This run uses the ASAP7 PDK with modified .lib files. The gates' delay, capacitance and power values were changed, so the results differ from those of the original ASAP7. The other PDK files (.lef, .gds, wire RC) are unchanged.

<file path="config.mk">
export PLATFORM = asap7
export DESIGN_NAME = pong_match_ctrl_flat
export DESIGN_NICKNAME = d
export VERILOG_FILES = /design/src/rtl/pong_match_if.sv /design/src/rtl/pong_match_ctrl.sv /design/src/flat_wrapper.sv
export SDC_FILE = /design/constraint.sdc
export NUM_CORES = 1
export LEC_CHECK = 0
export ABC_AREA = 1
export BUFFER_PORTS_ARGS = -buffer_cell BUFx2_ASAP7_75t_R
export CAP_MARGIN = 15
export CELL_PAD_IN_SITES_DETAIL_PLACEMENT = 2
export CELL_PAD_IN_SITES_GLOBAL_PLACEMENT = 2
export CORE_ASPECT_RATIO = 1.2
export CORE_UTILIZATION = 35
export CORNER = WC
export DETAILED_ROUTE_END_ITERATION = 10
export GPL_TIMING_DRIVEN = 0
export PLACE_DENSITY = 0.8
export SETUP_SLACK_MARGIN = 30.0
export SLEW_MARGIN = 20
export SYNTH_ARGS = -nofsm -noshare
export SYNTH_HDL_FRONTEND = slang
export SYNTH_SLANG_ARGS = --single-unit
export WC_NLDM_LIB_FILES = /design/modified/asap7sc7p5t_AO_RVT_SS_nldm_211120.lib /design/modified/asap7sc7p5t_INVBUF_RVT_SS_nldm_220122.lib /design/modified/asap7sc7p5t_OA_RVT_SS_nldm_211120.lib /design/modified/asap7sc7p5t_SIMPLE_RVT_SS_nldm_211120.lib /design/modified/asap7sc7p5t_SEQ_RVT_SS_nldm_220123.lib
</file>
<file path="constraint.sdc">
# times in ps, capacitances in fF
create_clock -name clk -period 430 [get_ports clk]
set_input_delay 64.5 -clock clk [delete_from_list [all_inputs] [get_ports clk]]
set_output_delay 64.5 -clock clk [all_outputs]
set_load 0.5 [all_outputs]
</file>
<file path="src/rtl/pong_match_if.sv">
// Game-side bundle of the pong match controller: frame strobe, buttons, ball/paddle
// positions in; FSM state, object enables, hit pulses and scores out.
interface pong_match_if #(
    parameter int unsigned FIELD_W = 64,
    parameter int unsigned FIELD_H = 32,
    parameter int unsigned SCORE_W = 4
);
    localparam int unsigned XW = $clog2(FIELD_W);
    localparam int unsigned YW = $clog2(FIELD_H);

    logic               tick;
    logic               start_n;
    logic               play_again_n;
    logic               pause_n;
    logic               mode_pvp;
    logic [XW-1:0]      ball_x;
    logic [YW-1:0]      ball_y;
    logic               ball_step;
    logic [YW-1:0]      left_pad_y;
    logic [YW-1:0]      right_pad_y;
    logic [2:0]         state;
    logic               objs_rst_n;
    logic               run;
    logic               hit_left;
    logic               hit_right;
    logic [SCORE_W-1:0] left_score;
    logic [SCORE_W-1:0] right_score;
    logic [1:0]         winner;

    modport master (
        output tick, start_n, play_again_n, pause_n, mode_pvp,
               ball_x, ball_y, ball_step, left_pad_y, right_pad_y,
        input  state, objs_rst_n, run, hit_left, hit_right,
               left_score, right_score, winner
    );

    modport slave (
        input  tick, start_n, play_again_n, pause_n, mode_pvp,
               ball_x, ball_y, ball_step, left_pad_y, right_pad_y,
        output state, objs_rst_n, run, hit_left, hit_right,
               left_score, right_score, winner
    );
endinterface

</file>
<file path="src/rtl/pong_match_ctrl.sv">
// Pong match controller: start/serve/rally/point/game-over sequencing, paddle
// collision detection, scoring with optional win-by-two, object reset/run enables.
module pong_match_ctrl #(
    parameter int unsigned FIELD_W     = 64,
    parameter int unsigned FIELD_H     = 32,
    parameter int unsigned PAD_H       = 4,
    parameter int unsigned SCORE_W     = 4,
    parameter int unsigned WIN_SCORE   = 11,
    parameter int unsigned WIN_BY_TWO  = 0,
    parameter int unsigned SERVE_TICKS = 30
) (
    input  logic        clk,
    input  logic        reset,
    pong_match_if.slave bus
);
    localparam int unsigned XW  = $clog2(FIELD_W);
    localparam int unsigned YW  = $clog2(FIELD_H);
    localparam int unsigned YW1 = YW + 1;
    localparam int unsigned CW  = $clog2(SERVE_TICKS + 1);
    localparam int unsigned SW1 = SCORE_W + 1;

    typedef enum logic [2:0] {
        IDLE  = 3'd0,
        SERVE = 3'd1,
        PLAY  = 3'd2,
        PAUSE = 3'd3,
        POINT = 3'd4,
        OVER  = 3'd5
    } stateT;

    stateT              state;
    stateT              nextState;
    logic [CW-1:0]      serveCnt;
    logic               modePvp;
    logic               pausePrev;
    logic               pausePend;
    logic               pausePendNext;
    logic [SCORE_W-1:0] leftScore;
    logic [SCORE_W-1:0] rightScore;
    logic [1:0]         winner;
    logic               hitLeft;
    logic               hitRight;
    logic               objsRstN;
    logic               run;
    logic               objsRstNNext;
    logic               runNext;

    function automatic logic [SCORE_W-1:0] satInc(input logic [SCORE_W-1:0] v);
        return (v == '1) ? v : v + SCORE_W'(1);
    endfunction

    // Paddle windows are computed one bit wider so a paddle near the bottom edge does not wrap
    logic [YW1-1:0] ballY1;
    logic [YW1-1:0] leftTop;
    logic [YW1-1:0] rightTop;
    logic [YW1-1:0] leftBot;
    logic [YW1-1:0] rightBot;
    logic           inLeft;
    logic           inRight;
    logic           atLeft;
    logic           atRight;
    logic           strike;
    logic           hitL;
    logic           hitR;
    logic           miss;

    assign ballY1   = {1'b0, bus.ball_y};
    assign leftTop  = {1'b0, bus.left_pad_y};
    assign rightTop = {1'b0, bus.right_pad_y};
    assign leftBot  = leftTop + YW1'(PAD_H - 1);
    assign rightBot = rightTop + YW1'(PAD_H - 1);
    assign inLeft   = (ballY1 >= leftTop) && (ballY1 <= leftBot);
    assign inRight  = (ballY1 >= rightTop) && (ballY1 <= rightBot);
    assign atLeft   = (bus.ball_x == XW'(1));
    assign atRight  = (bus.ball_x >= XW'(FIELD_W - 2));
    assign strike   = bus.tick && bus.ball_step && (state == PLAY) && (atLeft || atRight);
    assign hitL     = strike && atLeft && inLeft;
    assign hitR     = strike && !atLeft && atRight && inRight;
    assign miss     = strike && !hitL && !hitR;

    logic [SW1-1:0] left1;
    logic [SW1-1:0] right1;
    logic           leftWins;
    logic           rightWins;

    assign left1     = {1'b0, leftScore};
    assign right1    = {1'b0, rightScore};
    assign leftWins  = (left1 >= SW1'(WIN_SCORE)) &&
                       ((WIN_BY_TWO == 0) || (left1 >= right1 + SW1'(2)));
    assign rightWins = (right1 >= SW1'(WIN_SCORE)) &&
                       ((WIN_BY_TWO == 0) || (right1 >= left1 + SW1'(2)));

    // Pause edges are caught every clk and held until the next tick in PLAY/PAUSE
    logic pauseFall;
    logic pauseReq;

    assign pauseFall = pausePrev & ~bus.pause_n;
    assign pauseReq  = pausePend | pauseFall;

    always_ff @(posedge clk or negedge reset) begin
        if (!reset) begin
            state <= IDLE;
        end else begin
            state <= nextState;
        end
    end

    always_comb begin
        nextState     = state;
        pausePendNext = 1'b0;
        case (state)
            IDLE:  if (bus.tick && !bus.start_n) nextState = SERVE;
            SERVE: if (bus.tick && (serveCnt == CW'(SERVE_TICKS - 1))) nextState = PLAY;
            PLAY: begin
                if (miss) begin
                    nextState = modePvp ? POINT : OVER;
                end else if (bus.tick && !strike && pauseReq) begin
                    nextState = PAUSE;
                end
            end
            PAUSE: if (bus.tick && pauseReq) nextState = PLAY;
            POINT: begin
                if (bus.tick) begin
                    nextState = (leftWins || rightWins) ? OVER : SERVE;
                end
            end
            OVER:  if (bus.tick && !bus.play_again_n) nextState = IDLE;
            default: nextState = IDLE;
        endcase
        if (((state == PLAY) || (state == PAUSE)) && (nextState == state)) begin
            pausePendNext = pauseReq;
        end
    end

    always_comb begin
        objsRstNNext = 1'b1;
        runNext      = 1'b0;
        case (nextState)
            IDLE, POINT, OVER: objsRstNNext = 1'b0;
            PLAY:              runNext      = 1'b1;
            default: ;
        endcase
    end

    always_ff @(posedge clk or negedge reset) begin
        if (!reset) begin
            serveCnt   <= '0;
            modePvp    <= 1'b0;
            pausePrev  <= 1'b1;
            pausePend  <= 1'b0;
            leftScore  <= '0;
            rightScore <= '0;
            winner     <= 2'b00;
            hitLeft    <= 1'b0;
            hitRight   <= 1'b0;
            objsRstN   <= 1'b0;
            run        <= 1'b0;
        end else begin
            pausePrev <= bus.pause_n;
            pausePend <= pausePendNext;
            hitLeft   <= hitL;
            hitRight  <= hitR;
            objsRstN  <= objsRstNNext;
            run       <= runNext;
            if (state != SERVE) begin
                serveCnt <= '0;
            end else if (bus.tick) begin
                serveCnt <= serveCnt + CW'(1);
            end
            if ((state == IDLE) && bus.tick && !bus.start_n) begin
                modePvp <= bus.mode_pvp;
            end
            if (nextState == IDLE) begin
                leftScore  <= '0;
                rightScore <= '0;
                winner     <= 2'b00;
            end else begin
                if ((hitL || hitR) && !modePvp) leftScore <= satInc(leftScore);
                if (miss && modePvp) begin
                    if (atLeft) rightScore <= satInc(rightScore);
                    else        leftScore  <= satInc(leftScore);
                end
                if (miss && !modePvp) winner <= 2'b01;
                if ((state == POINT) && bus.tick) begin
                    if (leftWins)       winner <= 2'b01;
                    else if (rightWins) winner <= 2'b10;
                end
            end
        end
    end

    assign bus.state       = state;
    assign bus.objs_rst_n  = objsRstN;
    assign bus.run         = run;
    assign bus.hit_left    = hitLeft;
    assign bus.hit_right   = hitRight;
    assign bus.left_score  = leftScore;
    assign bus.right_score = rightScore;
    assign bus.winner      = winner;
endmodule

</file>
<file path="src/flat_wrapper.sv">
// flat-port wrapper written by rule: the top's interface ports become plain ports
module pong_match_ctrl_flat 
#(
    parameter int unsigned FIELD_W     = 64,
    parameter int unsigned FIELD_H     = 32,
    parameter int unsigned PAD_H       = 4,
    parameter int unsigned SCORE_W     = 4,
    parameter int unsigned WIN_SCORE   = 11,
    parameter int unsigned WIN_BY_TWO  = 0,
    parameter int unsigned SERVE_TICKS = 30
)
  (clk, reset, bus_tick, bus_start_n, bus_play_again_n, bus_pause_n, bus_mode_pvp, bus_ball_x, bus_ball_y, bus_ball_step, bus_left_pad_y, bus_right_pad_y, bus_state, bus_objs_rst_n, bus_run, bus_hit_left, bus_hit_right, bus_left_score, bus_right_score, bus_winner);
  pong_match_if #(.FIELD_W(FIELD_W), .FIELD_H(FIELD_H), .SCORE_W(SCORE_W)) bus_i ();
  input  logic clk;
  input  logic reset;
  input wire logic [$bits(bus_i.tick)-1:0] bus_tick;
  input wire logic [$bits(bus_i.start_n)-1:0] bus_start_n;
  input wire logic [$bits(bus_i.play_again_n)-1:0] bus_play_again_n;
  input wire logic [$bits(bus_i.pause_n)-1:0] bus_pause_n;
  input wire logic [$bits(bus_i.mode_pvp)-1:0] bus_mode_pvp;
  input wire logic [$bits(bus_i.ball_x)-1:0] bus_ball_x;
  input wire logic [$bits(bus_i.ball_y)-1:0] bus_ball_y;
  input wire logic [$bits(bus_i.ball_step)-1:0] bus_ball_step;
  input wire logic [$bits(bus_i.left_pad_y)-1:0] bus_left_pad_y;
  input wire logic [$bits(bus_i.right_pad_y)-1:0] bus_right_pad_y;
  output wire logic [$bits(bus_i.state)-1:0] bus_state;
  output wire logic [$bits(bus_i.objs_rst_n)-1:0] bus_objs_rst_n;
  output wire logic [$bits(bus_i.run)-1:0] bus_run;
  output wire logic [$bits(bus_i.hit_left)-1:0] bus_hit_left;
  output wire logic [$bits(bus_i.hit_right)-1:0] bus_hit_right;
  output wire logic [$bits(bus_i.left_score)-1:0] bus_left_score;
  output wire logic [$bits(bus_i.right_score)-1:0] bus_right_score;
  output wire logic [$bits(bus_i.winner)-1:0] bus_winner;
  assign bus_i.tick = bus_tick;
  assign bus_i.start_n = bus_start_n;
  assign bus_i.play_again_n = bus_play_again_n;
  assign bus_i.pause_n = bus_pause_n;
  assign bus_i.mode_pvp = bus_mode_pvp;
  assign bus_i.ball_x = bus_ball_x;
  assign bus_i.ball_y = bus_ball_y;
  assign bus_i.ball_step = bus_ball_step;
  assign bus_i.left_pad_y = bus_left_pad_y;
  assign bus_i.right_pad_y = bus_right_pad_y;
  assign bus_state = bus_i.state;
  assign bus_objs_rst_n = bus_i.objs_rst_n;
  assign bus_run = bus_i.run;
  assign bus_hit_left = bus_i.hit_left;
  assign bus_hit_right = bus_i.hit_right;
  assign bus_left_score = bus_i.left_score;
  assign bus_right_score = bus_i.right_score;
  assign bus_winner = bus_i.winner;
  pong_match_ctrl #(.FIELD_W(FIELD_W), .FIELD_H(FIELD_H), .PAD_H(PAD_H), .SCORE_W(SCORE_W), .WIN_SCORE(WIN_SCORE), .WIN_BY_TWO(WIN_BY_TWO), .SERVE_TICKS(SERVE_TICKS)) u_core (.clk(clk), .reset(reset), .bus(bus_i));
endmodule
</file>
<file path="asap7_excerpts/config.mk">
# From asap7/config.mk (excerpt)
# A value set with ?= is a default, which the design's own settings replace.
export DONT_USE_CELLS          = *x1p*_ASAP7* *xp*_ASAP7*
export DONT_USE_CELLS          += SDF* ICG*
export IO_PLACER_H             ?= M4
export IO_PLACER_V             ?= M5
export PLACE_DENSITY ?= 0.60
export MIN_ROUTING_LAYER       ?= M2
export MIN_CLK_ROUTING_LAYER   ?= M4
export MAX_ROUTING_LAYER       ?= M7
</file>
<file path="asap7_excerpts/tech.lef">
# From asap7/lef/asap7_tech_1x_201209.lef (excerpt)
LAYER M1
  TYPE ROUTING ;
  DIRECTION VERTICAL ;
  PITCH 0.036 ;
  WIDTH 0.018 ;
END M1
LAYER M2
  TYPE ROUTING ;
  DIRECTION HORIZONTAL ;
  WIDTH 0.018 ;
  PITCH 0.045 0.036 ;
END M2
LAYER M3
  TYPE ROUTING ;
  DIRECTION VERTICAL ;
  PITCH 0.036 ;
  WIDTH 0.018 ;
END M3
LAYER M4
  TYPE ROUTING ;
  DIRECTION HORIZONTAL ;
  PITCH 0.048 ;
  WIDTH 0.024 ;
END M4
LAYER M5
  TYPE ROUTING ;
  DIRECTION VERTICAL ;
  PITCH 0.048 ;
  WIDTH 0.024 ;
END M5
LAYER M6
  TYPE ROUTING ;
  DIRECTION HORIZONTAL ;
  PITCH 0.064 ;
  WIDTH 0.032 ;
END M6
LAYER M7
  TYPE ROUTING ;
  DIRECTION VERTICAL ;
  PITCH 0.064 ;
  WIDTH 0.032 ;
  TYPE ROUTING ;
  DIRECTION VERTICAL ;
END M7
# From asap7/lef/asap7sc7p5t_28_R_1x_220121a.lef (excerpt)
SITE asap7sc7p5t
  CLASS CORE ;
  SIZE 0.054 BY 0.270 ;
END asap7sc7p5t
</file>
<file path="asap7_excerpts/setRC.tcl">
# From asap7/setRC.tcl (excerpt)
# kohm/um and fF/um, for estimates until the routed wires are extracted.
set_layer_rc -layer M2 -resistance 4.62311E-02 -capacitance 1.84542E-01
set_layer_rc -layer M3 -resistance 3.63251E-02 -capacitance 1.53955E-01
set_layer_rc -layer M4 -resistance 2.03083E-02 -capacitance 1.89434E-01
set_layer_rc -layer M5 -resistance 1.93005E-02 -capacitance 1.71593E-01
set_layer_rc -layer M6 -resistance 1.18619E-02 -capacitance 1.76146E-01
set_layer_rc -layer M7 -resistance 1.25311E-02 -capacitance 1.47030E-01
set_wire_rc -signal -resistance 3.23151E-02 -capacitance 1.73323E-01
set_wire_rc -clock -resistance 5.13971E-02 -capacitance 1.44549E-01
</file>
<file path="asap7_excerpts/modified/cells.lib">
/* modified .lib (not the original values) */
/* Excerpt of the modified library that the flow read. Cells: for some kinds of gate, the type with
   the most instances after synthesis of run 1. It also covers part of the worst setup path after
   synthesis of run 1. Some of that path's arcs have their delay table, with only the index points
   near the path's slews and loads. Further tables are examples, with their first few index points
   only. Units and nominal conditions, the same in each file, are given once. Everything else is
   left out. */
/* /design/modified/asap7sc7p5t_AO_RVT_SS_nldm_211120.lib (modified) */
library (asap7sc7p5t_AO_RVT_SS_nldm_211120) {
  delay_model : table_lookup;
  capacitive_load_unit (1,ff);
  leakage_power_unit : "1pW";
  time_unit : "1ps";
  voltage_unit : "1V";
  nom_voltage : 0.63;
  lu_table_template (delay_template_7x7_x1) {
    variable_1 : input_net_transition;
    variable_2 : total_output_net_capacitance;
  }
  cell (AO21x1_ASAP7_75t_R) {
    area : 0.08748;
    leakage_power () {
      value : 941.386;
    }
    pin (Y) {
      direction : output;
      function : "(A1 * A2) + (B)";
      max_capacitance : 46.08;
    }
    pin (A1) {
      direction : input;
      capacitance : 0.643132;
    }
    pin (A2) {
      direction : input;
      capacitance : 0.660315;
    }
    pin (B) {
      direction : input;
      capacitance : 0.661426;
    }
  }
  cell (AOI21x1_ASAP7_75t_R) {
    area : 0.11664;
    pin (Y) {
      direction : output;
      function : "(!A1 * !B) + (!A2 * !B)";
      max_capacitance : 23.04;
      timing () {
        related_pin : "A2";
        timing_sense : negative_unate;
        timing_type : combinational;
        cell_fall (delay_template_7x7_x1) {
          index_1 ("10, 20, 40");
          index_2 ("2.88, 5.76");
          values ( \
            "16.7307, 26.4209", \
            "18.7969, 28.515", \
            "22.8327, 32.6142" \
          );
        }
      }
    }
    pin (A1) {
      direction : input;
      capacitance : 1.28681;
    }
    pin (A2) {
      direction : input;
      capacitance : 1.10669;
    }
    pin (B) {
      direction : input;
      capacitance : 1.33294;
    }
  }
}
/* /design/modified/asap7sc7p5t_INVBUF_RVT_SS_nldm_220122.lib (modified) */
library (asap7sc7p5t_INVBUF_RVT_SS_nldm_211120) {
  lu_table_template (delay_template_7x7_x1) {
    variable_1 : input_net_transition;
    variable_2 : total_output_net_capacitance;
  }
  power_lut_template (power_template_7x7_x1) {
    variable_1 : input_transition_time;
    variable_2 : total_output_net_capacitance;
  }
  cell (BUFx12f_ASAP7_75t_R) {
    area : 0.26244;
    leakage_power () {
      value : 8599.7;
    }
    pin (Y) {
      direction : output;
      function : "A";
      max_capacitance : 368.64;
      timing () {
        related_pin : "A";
        timing_sense : positive_unate;
        timing_type : combinational;
        cell_rise (delay_template_7x7_x1) {
          index_1 ("5, 10, 20");
          index_2 ("5.76, 11.52");
          values ( \
            "14.6427, 17.399", \
            "15.9746, 18.7317", \
            "18.5209, 21.26" \
          );
        }
      }
    }
    pin (A) {
      direction : input;
      capacitance : 2.21931;
    }
  }
  cell (INVx1_ASAP7_75t_R) {
    area : 0.04374;
    leakage_power () {
      value : 516.225;
    }
    pin (Y) {
      direction : output;
      function : "!A";
      max_capacitance : 46.08;
      timing () {
        related_pin : "A";
        timing_sense : negative_unate;
        timing_type : combinational;
        cell_rise (delay_template_7x7_x1) {
          index_1 ("5, 10, 20");
          index_2 ("0.72, 1.44");
          values ( \
            "6.85586, 10.0901", \
            "8.0768, 11.3333", \
            "10.4949, 13.8199" \
          );
        }
      }
      internal_power () {
        related_pin : "A";
        rise_power (power_template_7x7_x1) {
          index_1 ("5, 10");
          index_2 ("0.72, 1.44");
          values ( \
            "0.062321, 0.063283", \
            "0.0605394, 0.0619107" \
          );
        }
      }
    }
    pin (A) {
      direction : input;
      capacitance : 0.752396;
    }
  }
}
/* /design/modified/asap7sc7p5t_OA_RVT_SS_nldm_211120.lib (modified) */
library (asap7sc7p5t_OA_RVT_SS_nldm_211120) {
  lu_table_template (delay_template_7x7_x1) {
    variable_1 : input_net_transition;
    variable_2 : total_output_net_capacitance;
  }
  cell (OAI21x1_ASAP7_75t_R) {
    area : 0.11664;
    leakage_power () {
      value : 1221.89;
    }
    pin (Y) {
      direction : output;
      function : "(!A1 * !A2) + (!B)";
      max_capacitance : 46.08;
      timing () {
        related_pin : "A2";
        timing_sense : negative_unate;
        timing_type : combinational;
        cell_rise (delay_template_7x7_x1) {
          index_1 ("20, 40, 80");
          index_2 ("0.72, 1.44, 2.88");
          values ( \
            "14.563, 18.1397, 25.1939", \
            "17.7223, 21.7672, 29.1617", \
            "21.9633, 27.065, 35.8316" \
          );
        }
      }
    }
    pin (A1) {
      direction : input;
      capacitance : 1.15163;
    }
    pin (A2) {
      direction : input;
      capacitance : 0.979291;
    }
    pin (B) {
      direction : input;
      capacitance : 1.30767;
    }
  }
}
/* /design/modified/asap7sc7p5t_SIMPLE_RVT_SS_nldm_211120.lib (modified) */
library (asap7sc7p5t_SIMPLE_RVT_SS_nldm_211120) {
  lu_table_template (delay_template_7x7_x1) {
    variable_1 : input_net_transition;
    variable_2 : total_output_net_capacitance;
  }
  power_lut_template (power_template_7x7_x1) {
    variable_1 : input_transition_time;
    variable_2 : total_output_net_capacitance;
  }
  cell (AND2x2_ASAP7_75t_R) {
    area : 0.08748;
    leakage_power () {
      value : 2010.03;
    }
    pin (Y) {
      direction : output;
      function : "(A * B)";
      max_capacitance : 92.16;
    }
    pin (A) {
      direction : input;
      capacitance : 0.465396;
    }
    pin (B) {
      direction : input;
      capacitance : 0.510004;
    }
  }
  cell (AND2x4_ASAP7_75t_R) {
    area : 0.1458;
    pin (Y) {
      direction : output;
      function : "(A * B)";
      max_capacitance : 184.32;
      timing () {
        related_pin : "A";
        timing_sense : positive_unate;
        timing_type : combinational;
        cell_rise (delay_template_7x7_x1) {
          index_1 ("40, 80");
          index_2 ("2.88, 5.76");
          values ( \
            "34.7659, 40.1564", \
            "41.7676, 47.3313" \
          );
        }
      }
    }
    pin (A) {
      direction : input;
      capacitance : 0.990926;
    }
    pin (B) {
      direction : input;
      capacitance : 0.951468;
    }
  }
  cell (NAND2x1_ASAP7_75t_R) {
    area : 0.08748;
    leakage_power () {
      value : 530.348;
    }
    pin (Y) {
      direction : output;
      function : "(!A) + (!B)";
      max_capacitance : 46.08;
      internal_power () {
        related_pin : "B";
        rise_power (power_template_7x7_x1) {
          index_1 ("5, 10");
          index_2 ("0.72, 1.44");
          values ( \
            "0.11148, 0.114967", \
            "0.106902, 0.111268" \
          );
        }
      }
    }
    pin (A) {
      direction : input;
      capacitance : 1.04514;
    }
    pin (B) {
      direction : input;
      capacitance : 1.04462;
    }
  }
  cell (NAND2x2_ASAP7_75t_R) {
    area : 0.1458;
    pin (Y) {
      direction : output;
      function : "(!A) + (!B)";
      max_capacitance : 92.16;
      timing () {
        related_pin : "A";
        timing_sense : negative_unate;
        timing_type : combinational;
        cell_rise (delay_template_7x7_x1) {
          index_1 ("10, 20, 40");
          index_2 ("5.76, 11.52, 23.04, 46.08");
          values ( \
            "22.2004, 35.553, 62.1793, 115.382", \
            "24.7228, 38.1939, 64.7892, 117.976", \
            "30.2661, 43.6674, 70.2006, 123.561" \
          );
        }
      }
    }
    pin (A) {
      direction : input;
      capacitance : 2.02408;
    }
    pin (B) {
      direction : input;
      capacitance : 2.15937;
    }
  }
  cell (NOR2x1_ASAP7_75t_R) {
    area : 0.08748;
    leakage_power () {
      value : 1298.43;
    }
    pin (Y) {
      direction : output;
      function : "(!A * !B)";
      max_capacitance : 46.08;
    }
    pin (A) {
      direction : input;
      capacitance : 0.996617;
    }
    pin (B) {
      direction : input;
      capacitance : 1.01299;
    }
  }
  cell (NOR2x2_ASAP7_75t_R) {
    area : 0.1458;
    pin (Y) {
      direction : output;
      function : "(!A * !B)";
      max_capacitance : 92.16;
      timing () {
        related_pin : "B";
        timing_sense : negative_unate;
        timing_type : combinational;
        cell_fall (delay_template_7x7_x1) {
          index_1 ("20, 40");
          index_2 ("1.44, 2.88");
          values ( \
            "15.9231, 19.8128", \
            "21.1793, 26.5103" \
          );
        }
      }
    }
    pin (A) {
      direction : input;
      capacitance : 1.91874;
    }
    pin (B) {
      direction : input;
      capacitance : 2.04285;
    }
  }
  cell (OR3x1_ASAP7_75t_R) {
    area : 0.08748;
    leakage_power () {
      value : 648.94;
    }
    pin (Y) {
      direction : output;
      function : "(A) + (B) + (C)";
      max_capacitance : 46.08;
      timing () {
        related_pin : "A";
        timing_sense : positive_unate;
        timing_type : combinational;
        cell_rise (delay_template_7x7_x1) {
          index_1 ("5, 10");
          index_2 ("0.72, 1.44");
          values ( \
            "19.6358, 24.6103", \
            "21.4159, 26.4148" \
          );
        }
      }
    }
    pin (A) {
      direction : input;
      capacitance : 0.609589;
    }
    pin (B) {
      direction : input;
      capacitance : 0.567102;
    }
    pin (C) {
      direction : input;
      capacitance : 0.567681;
    }
  }
  cell (TIEHIx1_ASAP7_75t_R) {
    area : 0.04374;
    leakage_power () {
      value : 0.84639;
    }
    pin (H) {
      direction : output;
      function : "1";
    }
  }
  cell (XOR2x2_ASAP7_75t_R) {
    area : 0.16038;
    leakage_power () {
      value : 2896.55;
    }
    pin (Y) {
      direction : output;
      function : "(A * !B) + (!A * B)";
      max_capacitance : 92.16;
      timing () {
        related_pin : "A";
        timing_sense : positive_unate;
        timing_type : combinational;
        when : "!B";
        cell_rise (delay_template_7x7_x1) {
          index_1 ("5, 10");
          index_2 ("1.44, 2.88, 5.76");
          values ( \
            "19.114, 22.6469, 28.7341", \
            "19.9568, 23.4822, 29.5651" \
          );
        }
      }
    }
    pin (A) {
      direction : input;
      capacitance : 1.24546;
    }
    pin (B) {
      direction : input;
      capacitance : 1.3247;
    }
  }
}
/* /design/modified/asap7sc7p5t_SEQ_RVT_SS_nldm_220123.lib (modified) */
library (asap7sc7p5t_SEQ_RVT_SS_nldm_220123) {
  lu_table_template (delay_template_7x7) {
    variable_1 : input_net_transition;
    variable_2 : total_output_net_capacitance;
  }
  power_lut_template (passive_power_template_7x1) {
    variable_1 : input_transition_time;
  }
  cell (DFFASRHQNx1_ASAP7_75t_R) {
    area : 0.37908;
    leakage_power () {
      value : 2002.19;
    }
    pin (QN) {
      direction : output;
      function : "IQN";
      max_capacitance : 46.08;
      timing () {
        related_pin : "CLK";
        timing_sense : non_unate;
        timing_type : rising_edge;
        cell_fall (delay_template_7x7) {
          index_1 ("5, 10, 20");
          index_2 ("5.76, 11.52");
          values ( \
            "79.6442, 100.55", \
            "80.823, 101.752", \
            "83.1859, 104.102" \
          );
        }
      }
    }
    pin (CLK) {
      direction : input;
      capacitance : 0.624934;
      internal_power () {
        when : "(!D * !RESETN * !SETN * !QN)";
        rise_power (passive_power_template_7x1) {
          index_1 ("5, 10, 20");
          values ( \
            "0.212268, 0.210696, 0.208206" \
          );
        }
      }
    }
    pin (D) {
      direction : input;
      capacitance : 0.760048;
    }
    pin (RESETN) {
      direction : input;
      capacitance : 1.0138;
    }
    pin (SETN) {
      direction : input;
      capacitance : 1.47803;
    }
    ff (IQN,IQNN) {
      clear : "!SETN";
      clocked_on : "CLK";
      next_state : "!D";
      preset : "!RESETN";
    }
  }
}
</file>
(results with the modified .lib)
Use of the excerpt's cells after synthesis of run 1 --
Cells by type:
- INVx1 | number 67, area of all instances 2.931 sq um
- NAND2x1 | number 43, area of all instances 3.762 sq um
- DFFASRHQNx1 | number 25, area of all instances 9.477 sq um
- OAI21x1 | number 17, area of all instances 1.983 sq um
- AO21x1 | number 14, area of all instances 1.225 sq um
- NOR2x1 | number 9, area of all instances 0.787 sq um
- AOI21x1 | number 8, area of all instances 0.933 sq um
- NOR2x2 | number 5, area of all instances 0.729 sq um
- NAND2x2 | number 4, area of all instances 0.583 sq um
- AND2x2 | number 4, area of all instances 0.350 sq um
- OR3x1 | number 4, area of all instances 0.350 sq um
- XOR2x2 | number 3, area of all instances 0.481 sq um
- BUFx12f | number 1, area of all instances 0.262 sq um
- AND2x4 | number 1, area of all instances 0.146 sq um
- TIEHIx1 | number 1, area of all instances 0.044 sq um
- other types (16) | number 51, area of all instances 6.094 sq um
- all cells | number 257, area of all instances 30.137 sq um

Cell delays on the worst setup path before layout of run 1 --
No wires, ideal clock.
Start of the path: kind reg-to-reg, launch clock arrival 0.0 ps
Arc by arc:
- DFFASRHQNx1 | arc CLK to QN, transitions rise to fall, input slew 0.0 ps, load 6.39 fF, cell delay 80.7 ps, output arrival 80.7 ps
- NAND3x2 | arc B to Y, transitions fall to rise, input slew 59.3 ps, load 2.80 fF, cell delay 29.6 ps, output arrival 110.3 ps
- NOR2x2 | arc B to Y, transitions rise to fall, input slew 31.9 ps, load 2.84 fF, cell delay 23.7 ps, output arrival 134.0 ps
- NAND2x1 | arc B to Y, transitions fall to rise, input slew 25.1 ps, load 1.31 fF, cell delay 16.7 ps, output arrival 150.7 ps
- NOR3x1 | arc A to Y, transitions rise to fall, input slew 22.6 ps, load 1.36 fF, cell delay 21.8 ps, output arrival 172.4 ps
- NAND3x1 | arc A to Y, transitions fall to rise, input slew 29.9 ps, load 4.13 fF, cell delay 33.0 ps, output arrival 205.4 ps
- NAND3x2 | arc B to Y, transitions rise to fall, input slew 56.1 ps, load 6.00 fF, cell delay 25.0 ps, output arrival 230.4 ps
- OAI21x1 | arc A2 to Y, transitions fall to rise, input slew 29.7 ps, load 1.11 fF, cell delay 18.1 ps, output arrival 248.5 ps
- AOI21x1 | arc A2 to Y, transitions rise to fall, input slew 25.1 ps, load 4.46 fF, cell delay 25.2 ps, output arrival 273.7 ps
- NAND2x2 | arc A to Y, transitions fall to rise, input slew 38.2 ps, load 12.19 fF, cell delay 44.7 ps, output arrival 318.4 ps
- AND2x4 | arc A to Y, transitions rise to rise, input slew 70.9 ps, load 0.76 fF, cell delay 36.1 ps, output arrival 354.5 ps
End of the path: arrival 354.5 ps, required time 408.5 ps, slack 53.9 ps

(results with the modified .lib)
==> results.cfg, run 1 <==
[flow_run]
max_cap_viol_count = 0

[synth]
netlist_instances = 257
yosysSeqAreaShare_pct = 31.4
async_reset_ff_share_pct = 100
synth_comb_area_leader = simple AND/OR/NAND/NOR gates
yosysUniqueCellTypes = 31
yosys_warnings = 1
avgSynthCellArea_sq_um = 0.117
synthesis.area_sq_um = 30.1
yosys_register_bits = 25
synth-main-ff-cell = DFFASRHQNx1
synth-xor-area-share_pct = 2.13
synth-adder-area-share_pct = 0
synth_compound_area_share_pct = 18.9
synth_simple_gate_area_share_pct = 33.2

[routing]
via_per_inst = 5.19
drt_iter0_drc = 41
wl_um = 586
ant_nets = 0
drtPass1Iterations = 2
vias = 2160
wire_per_inst_um = 1.41
drc = 0

[clock_network]
cts_tree = done
cts_max_path_buffers = 2
cts_sinks = 25
ctsHtreeMaxLevel = 1
cts_inserted_buffers = 3
ctsHoldBuffers = 0
clk_latency_ps = 58
cts-root-buf = BUFx2
clk_pin_slew_ps = 60

[placed_design]
gp_congestion = 0.535
placed_cells = 399
hpwl_um = 500
dpl_cell_area_sq_um = 36.6
port-buffer-count = 44
preCtsSetupSlack_ps = 11.4

[final_layout]
regArea_sq_um = 9.48
fin_nets = 372
n_fill_cell = 601
diodes = 0
multi_input_area_sq_um = 16.5
drive_gt1_share_pct = 32.7
syn_to_final_growth_pct = 26.7
stdcell_count = 416
stdcell_area_sq_um = 38.2

[timing]
finalCriticalPeriod_ps = 383
fin_tns_setup_ps = 0
skew_ps = 7.53
finalSetupViolations = 0
slew_headroom_pct = 45.6
timing.fmax_mhz = 2610
drv_slew = 0
hold_violations = 0
tightest_slew_ps = 174
fin_crit_sh_pct = 89.2
rsz0062_at_grt = false
fin_ws_ps = 46.5

[floorplan]
io_pins = 46
die_x_um = 10.5
die_y_um = 12.2
dieArea_sq_um = 127
placeableCoreArea_sq_um = 84.2
start_util_pct = 35.8
rows = 37

[setup_path]
timing.rr.start = u_core.bus.state[2]
critPathKind = reg2reg
crit_required_ps = 468
end_kind = flop
startpoint_type = flop
cp-startpoint = u_core.bus.state[2]
cp.arrival_ps = 422
crit_fanout = 6

[power_and_ir_drop]
p_per_area_nw_per_um2 = 4890
p_total_w = 0.000187
ir_worst_vdd_v = 0.00140
leakagePower_nw = 275

[min_path]
hp-class = in2reg
min_from = bus_pause_n

[outcome]
status = completed

[global_routing]
grt_pass1_vias = 2387
grt_first_pass_wirelength_um = 1020
grt_usage_pct = 6.01
grt_max_degree = 26
overflow = 0
## sequential cells by signal, summed over array words and instances, names as in the netlist
signal	count
u_core.bus.hit_left	1
u_core.bus.state	3
u_core.pausePend	1
u_core.bus.winner	2
u_core.bus.right_score	4
u_core.bus.left_score	4
u_core.serveCnt	5
u_core.bus.run	1
u_core.bus.objs_rst_n	1
u_core.modePvp	1
u_core.pausePrev	1
u_core.bus.hit_right	1
## where the power goes
group / internal, W / switching, W
Sequential: 0.0000552 / 0.0000113
Clock: 0.00000646 / 0.0000207
Combinational: 0.0000348 / 0.0000579
Total: 0.0000965 / 0.0000899
## critical path, stage by stage (launching register included)
cell and delay (ps):
DFFASRHQNx1 74, BUFx12f 24, NAND3x2 20, NOR2x2 24, NAND2x1 18, NOR3x1 23
NAND3x1 33, NAND3x2 25, BUFx3 23, NOR2x1 25, NAND3x1 23, XOR2x2 32
NAND2x1 8, INVx1 8
## cells by family after synthesis
family | count (synthesis)
compound gates | 52
xor+xnor | 4
flops | 25
buf+inv | 84
other cells | 1
simple gates | 91
## cell usage after synthesis, types with 3 or more instances
cell type / number / area share (%)
NOR2x2: 5 / 2.4
OAI21x1: 17 / 6.6
INVx1: 67 / 9.7
AND3x1: 4 / 1.2
DFFASRHQNx1: 25 / 31
NOR2x1: 9 / 2.6
AOI22x1: 3 / 1.5
OR3x1: 4 / 1.2
AND2x2: 4 / 1.2
NAND2x1: 43 / 12
XOR2x2: 3 / 1.6
AOI21x1: 8 / 3.1
OA21x2: 6 / 2.0
NAND2x2: 4 / 1.9
INVx2: 13 / 2.5
NAND3x2: 4 / 3.9
NAND3x1: 7 / 3.7
AO21x1: 14 / 4.1
## stage by stage
step                utilization, %  hold slack [ps]
floorplan                        -             37.1
global placement              43.4             72.2
finish                        45.4             3.70
CTS                           44.5             3.49
detailed placement            43.4             72.7
global route                  45.4            -1.12
## path summary, 6_finish.rpt
check	cells past startpoint	end	slack, ps
min in group asynchronous	1	u_core.serveCnt[4]	37
worst min-delay path	1	u_core.pausePrev	4
max in group asynchronous	1	u_core.pausePrev	326
worst max register to register	13	u_core.bus.right_score[0]	47
worst min register to register	3	u_core.bus.right_score[3]	72
worst max-delay path	13	u_core.bus.right_score[0]	47
## metal layers
metal / wire (um) / global-route usage [%] / share of wire, %
M7: 0 / 0 / 0
M5: 22 / 1.69 / 3.8
M3: 325 / 14.4 / 55
M6: 0 / 0 / 0
M2: 208 / 11.3 / 35
M4: 29 / 1.49 / 4.9
## cell usage in the layout, fill, tap and decap left out, drive strengths merged
master	instances
XNOR2	1
OAI22	1
TIEHI	25
AO22	1
NAND2	47
AND3	4
AND5	1
AOI22	3
OAI21	17
OR3	4
AOI21	8
AO21	14
OA21	6
NOR3	1
XOR2	3
NOR2	14
BUF	63
OR4	2
NAND3	11
DFFASRHQN	25
AND2	5
OA211	2
INV	82
OR2	2
## repair_timing
| action | 4_1_cts | 5_1_grt |
|---|---|---|
| endpoints found under the setup margin | 10 | 7 |
| pin swaps | 1 | 5 |
| gates resized for setup | 0 | 2 |
| setup buffers | 6 | 7 |
## area by class of cell
| cell class | instances | share of cell area [%] |
|---|---|---|
| repair buffers | 57 | 11.5 |
| clock buffers | 4 | 0.802 |
| tie cells | 25 | 2.86 |
| plain buffers | 2 | 1.07 |
| flip-flops and latches | 25 | 24.8 |
| inverters | 82 | 10.2 |
| multi-input cells | 147 | 43.2 |
| well taps | 74 | 5.65 |
(Power assumes the default switching activity.)
==> inputs of run 2 (changes only) <==
==> constraint.sdc (replaced) <==
# times in ps, capacitances in fF
create_clock -name clk -period 430 [get_ports clk]
set_input_delay 21.5 -clock clk [delete_from_list [all_inputs] [get_ports clk]]
set_output_delay 21.5 -clock clk [all_outputs]
set_load 0.5 [all_outputs]
(results with the modified .lib)
==> run 2 against run 1 <==
Die area did not move. Cell count rose by 0.48%. First-iteration DRC count fell by 24%. Register-to-register slack barely moved. Via count increased by 1.8%. Fmax hardly changed. Largest cell class unchanged. Highest routed layer unchanged.
==> results.cfg, run 2 (synthesis gave the netlist of run 1 again) <==
[power_and_ir_drop]
seqPwrFrac_pct = 35.6
clkPwrFrac_pct = 14.5
ir_worst_vdd_v = 0.00139
p_comb_share_pct = 49.9
leakagePower_nw = 273
power.internal_w = 0.0000966
sw_frac_of_total_pct = 48.2
p_switching_w = 0.0000900
p_per_area_nw_per_um2 = 4880

[floorplan]
die_x_um = 10.5
placeableCoreArea_sq_um = 84.2
dieArea_sq_um = 127
start_util_pct = 35.8
rows = 37
io_pins = 46
die_y_um = 12.2

[final_layout]
layout_commonest_cell = INVx1
final_util_pct = 45.5
n_fill_cell = 607
diodes = 0
syn_to_final_growth_pct = 27.0
largest-register = u_core.serveCnt
layout_common_cells = INVx1, BUFx2, NAND2x1
drive_gt1_share_pct = 33.1
largest_reg_flops = 5
fin_nets = 374

[clock_network]
cts_inserted_buffers = 3
cts_tree = done
ctsHtreeMaxLevel = 1
clk_latency_ps = 57
cts_max_path_buffers = 2
clk_pin_slew_ps = 60
cts-root-buf = BUFx2
cts_sinks = 25

[timing]
drv_slew = 0
hold_violations = 0
fin_tns_setup_ps = 0
finalCriticalPeriod_ps = 383
finalSetupViolations = 0
skew_ps = 7.65
slew_headroom_pct = 45.7
tightest_slew_ps = 174
rsz0062_at_grt = false
whs_ps = 5.25
fin_crit_sh_pct = 89.2
timing.fmax_mhz = 2610

[global_routing]
grt_max_degree = 26
grt_pass1_vias = 2413
overflow = 0
grt_usage_pct = 6.08
grt_first_pass_wirelength_um = 1030

[setup_path]
end_kind = flop
critPathKind = reg2reg
crit_fanout = 4
crit_required_ps = 474
startpoint_type = flop
cp.arrival_ps = 427

[flow_run]
max_cap_viol_count = 0

[placed_design]
port-buffer-count = 44
gp_congestion = 0.535
hpwl_um = 500

[routing]
drc = 0
ant_nets = 0
wl_um = 593
drtPass1Iterations = 2
drt_iter0_drc = 31
wire_per_inst_um = 1.42
vias = 2198
via_per_inst = 5.26

[min_path]
hp-class = in2reg

[outcome]
status = completed
==> run 2: per-layer routing <==
layer	track usage, %	vias up	wire [um]
M7	0	-	0
M6	0	0	0
M5	1.69	0	18
M4	1.55	19	30
M3	14.6	76	334
M2	11.4	1188	208
M1	-	915	-
==> run 2: worst paths after layout <==
path	start	to	slack (ps)	cells after the start
worst max-delay path	u_core.bus.state[1]	u_core.pausePend	47	10
worst min-delay path	bus_tick	u_core.serveCnt[0]	5	3
worst max register to register	u_core.bus.state[1]	u_core.pausePend	47	10
worst min register to register	u_core.bus.right_score[3]	u_core.bus.right_score[3]	73	3
max in group asynchronous	reset	u_core.pausePrev	353	2
min in group asynchronous	reset	u_core.serveCnt[4]	10	2
==> run 2: critical path: stages, from the launching register on <==
cell and delay [ps]:
DFFASRHQNx1 81, BUFx2 31, NAND2x1 17, NOR2x1 21
AND2x2 35, OR3x1 46, OR2x2 39, AOI21x1 32
BUFx2 28, XOR2x2 24, NOR2x1 15
==> run 2: layout make-up <==
cell class              instances  area [sq um]  share of cell area [%]
well taps                      74          2.16                    5.64
inverters                      82          3.88                    10.1
flip-flops and latches         25          9.48                    24.8
tie cells                      25          1.09                    2.86
repair buffers                 59          4.49                    11.7
multi-input cells             147          16.5                    43.0
plain buffers                   2         0.408                    1.07
clock buffers                   4         0.306                   0.800
==> run 2: through the flow <==
step	worst slack (ps)	instances	area [sq um]	total power, W
CTS	33.2	414	37.8	0.000183
floorplan	53.9	281	31.2	0.000131
global placement	22.4	399	36.6	0.000152
finish	46.6	418	38.3	0.000187
global route	31.8	418	38.3	0.000196
detailed placement	19.9	399	36.6	0.000153
==> run 2: power by group through the flow <==
stage	Sequential [W]	Clock [W]	Combinational (W)
finish	0.0000666	0.0000270	0.0000933
global placement	0.0000702	0	0.0000814
global route	0.0000677	0.0000290	0.0000997
floorplan	0.0000691	0	0.0000623
CTS	0.0000677	0.0000276	0.0000879
detailed placement	0.0000706	0	0.0000822
==> run 2: repair_timing <==
item                       CTS  global route
hold buffers                 5             0
hold endpoints to repair    13             0
setup endpoints to repair   10             8
gates resized for setup      0             2
pin swaps                    1             4
setup buffers                6             4
==> inputs of run 3 (changes only) <==
CORE_MARGIN = 2.5   (was unset)
(results with the modified .lib)
==> run 3 against run 2 <==
The flow now finishes with violations (hold timing). First-iteration DRC count increased by 19%. Largest power group unchanged. Clock power about the same. Flip-flop and latch count unchanged.
==> results.cfg, run 3 (synthesis gave the netlist of run 1 again) <==
[power_and_ir_drop]
ir_worst_vdd_v = 0.00138
power.internal_w = 0.0000938
p_comb_share_pct = 49.0
p_per_area_nw_per_um2 = 4880
sw_frac_of_total_pct = 49.6
p_switching_w = 0.0000925
clkPwrFrac_pct = 14.5
p_total_w = 0.000187
seqPwrFrac_pct = 36.4
leakagePower_nw = 275

[placed_design]
hpwl_um = 617
port-buffer-count = 44
gp_congestion = 0.535

[timing]
hold_violations = 1
finalSetupViolations = 0
tightest_slew_ps = 174
skew_ps = 10.5
timing.fmax_mhz = 2570
whs_ps = -1.25
slew_headroom_pct = 45.7
drv_slew = 0
finalCriticalPeriod_ps = 389
fin_tns_setup_ps = 0
fin_crit_sh_pct = 90.5
rsz0062_at_grt = true

[final_layout]
largest-register = u_core.serveCnt
drive_gt1_share_pct = 33.6
multi_input_area_sq_um = 16.5
regArea_sq_um = 9.48
layout_commonest_cell = INVx1
n_fill_cell = 597
largest_reg_flops = 5
layout_common_cells = INVx1, BUFx2, NAND2x1
fin_nets = 375
diodes = 0
syn_to_final_growth_pct = 26.9

[floorplan]
start_util_pct = 36.8
die_x_um = 13.5
dieArea_sq_um = 204
die_y_um = 15.2
rows = 36
io_pins = 46
placeableCoreArea_sq_um = 81.9

[setup_path]
worst-path-buf-inv = 4
end_kind = flop
crit_chain = BUFx2 > INVx2 > NAND2x1 > INVx1 > OA211x2 > OR3x1 > OR2x2 > AOI21x1 > NAND2x2 > BUFx6f > AND2x4
critPathSlowestCell = DFFASRHQNx1
cp.arrival_ps = 444
cpLargestDelayFamily = simple AND/OR/NAND/NOR gates
crit_required_ps = 485
startpoint_type = flop
slowest_delay_ps = 83
critPathKind = reg2reg
crit_fanout = 6

[clock_network]
cts_inserted_buffers = 3
clk_pin_slew_ps = 66
cts_max_path_buffers = 2
clk_latency_ps = 61
cts-root-buf = BUFx2
cts_tree = done
ctsHtreeMaxLevel = 1
cts_sinks = 25

[routing]
wl_m4_um = 70
wl_m3_um = 384
wl_um = 706
drt_iter0_drc = 37
wl_m2_um = 229
vias = 2167
drc = 0
drtPass1Iterations = 4
ant_nets = 0
wire_per_inst_um = 1.69
via_per_inst = 5.20

[global_routing]
overflow = 0
grt_pass1_vias = 2368
grt_usage_pct = 4.34
grt_max_degree = 26
grt_first_pass_wirelength_um = 1150

[min_path]
hp-class = in2reg

[outcome]
violations = hold timing
status = complete, but fails checks

[flow_run]
max_cap_viol_count = 0
## run 3: changes by cell type in the layout (fill, tap and decap cells not counted)
| cell | previous run | this run |
|---|---|---|
| NOR2x2 | 5 | 6 |
| NOR2x1 | 9 | 8 |
| BUFx6f | 3 | 2 |
| INVx3 | 0 | 1 |
| BUFx2 | 57 | 60 |
| BUFx3 | 4 | 2 |
## run 3: power groups by stage
stage          registers, W  clock network [W]  logic (W)
2_1_floorplan     0.0000691                  0  0.0000623
3_3_place_gp      0.0000704                  0  0.0000828
3_5_place_dp      0.0000709                  0  0.0000842
4_1_cts           0.0000682          0.0000277  0.0000895
5_1_grt           0.0000691          0.0000291  0.0000989
6_report          0.0000680          0.0000271  0.0000915
## run 3: metrics by stage
step	utilization (%)	hold slack [ps]	instances	area (sq um)	setup WS (ps)
5_1_grt	46.7	-0.155	417	38.3	27.3
3_5_place_dp	44.6	30.0	397	36.5	19.7
2_1_floorplan	-	-5.92	281	31.2	53.9
4_1_cts	45.9	0.478	411	37.6	37.3
6_report	46.7	-1.25	417	38.3	41.1
3_3_place_gp	44.6	29.5	397	36.5	23.4
## run 3: worst reg2reg max path, stage delays in order (launching register included)
cell and delay (ps):
DFFASRHQNx1 83, BUFx2 30, INVx2 11, NAND2x1 12, INVx1 12, OA211x2 45, OR3x1 46, OR2x2 40
AOI21x1 34, NAND2x2 16, BUFx6f 23, AND2x4 32
## run 3: layout make-up
type                       count  area share, %
tie                           25           2.86
sequential                    25           24.8
timing repair buffer          60           11.7
clock inverter                 1          0.191
clock buffer                   3          0.572
inverter                      82           10.1
multi-input combinational    147           43.2
buffer                         2           1.07
tap                           72           5.49
## run 3: path summary, 6_finish.rpt
path                       depth (start not counted)  slack, ps                    to           startpoint
setup reg to reg                                  11         41  u_core.bus.winner[0]  u_core.bus.state[0]
hold reg to reg                                    2         71    u_core.serveCnt[1]   u_core.serveCnt[1]
setup / recovery                                  11         41  u_core.bus.winner[0]  u_core.bus.state[0]
max in group asynchronous                          2        349      u_core.pausePrev                reset
min in group asynchronous                          2          6    u_core.serveCnt[4]                reset
hold / removal                                     3         -1    u_core.serveCnt[0]             bus_tick
## run 3: metal layers
metal | share of wire (%) | vias to the layer above | global-route usage [%]
M1 | - | 917 | -
M2 | 32 | 1158 | 7.30
M3 | 54 | 70 | 10.1
M4 | 9.9 | 22 | 2.01
M5 | 3.0 | 0 | 1.43
M6 | 0 | 0 | 0
M7 | 0 | - | 0
## run 3: repair_timing
item,in CTS,in global routing
hold endpoints to repair,18,0
endpoints found under the setup margin,10,10
hold buffers,5,0
gates resized for setup,1,3
setup buffers,5,6
pin swaps,2,4
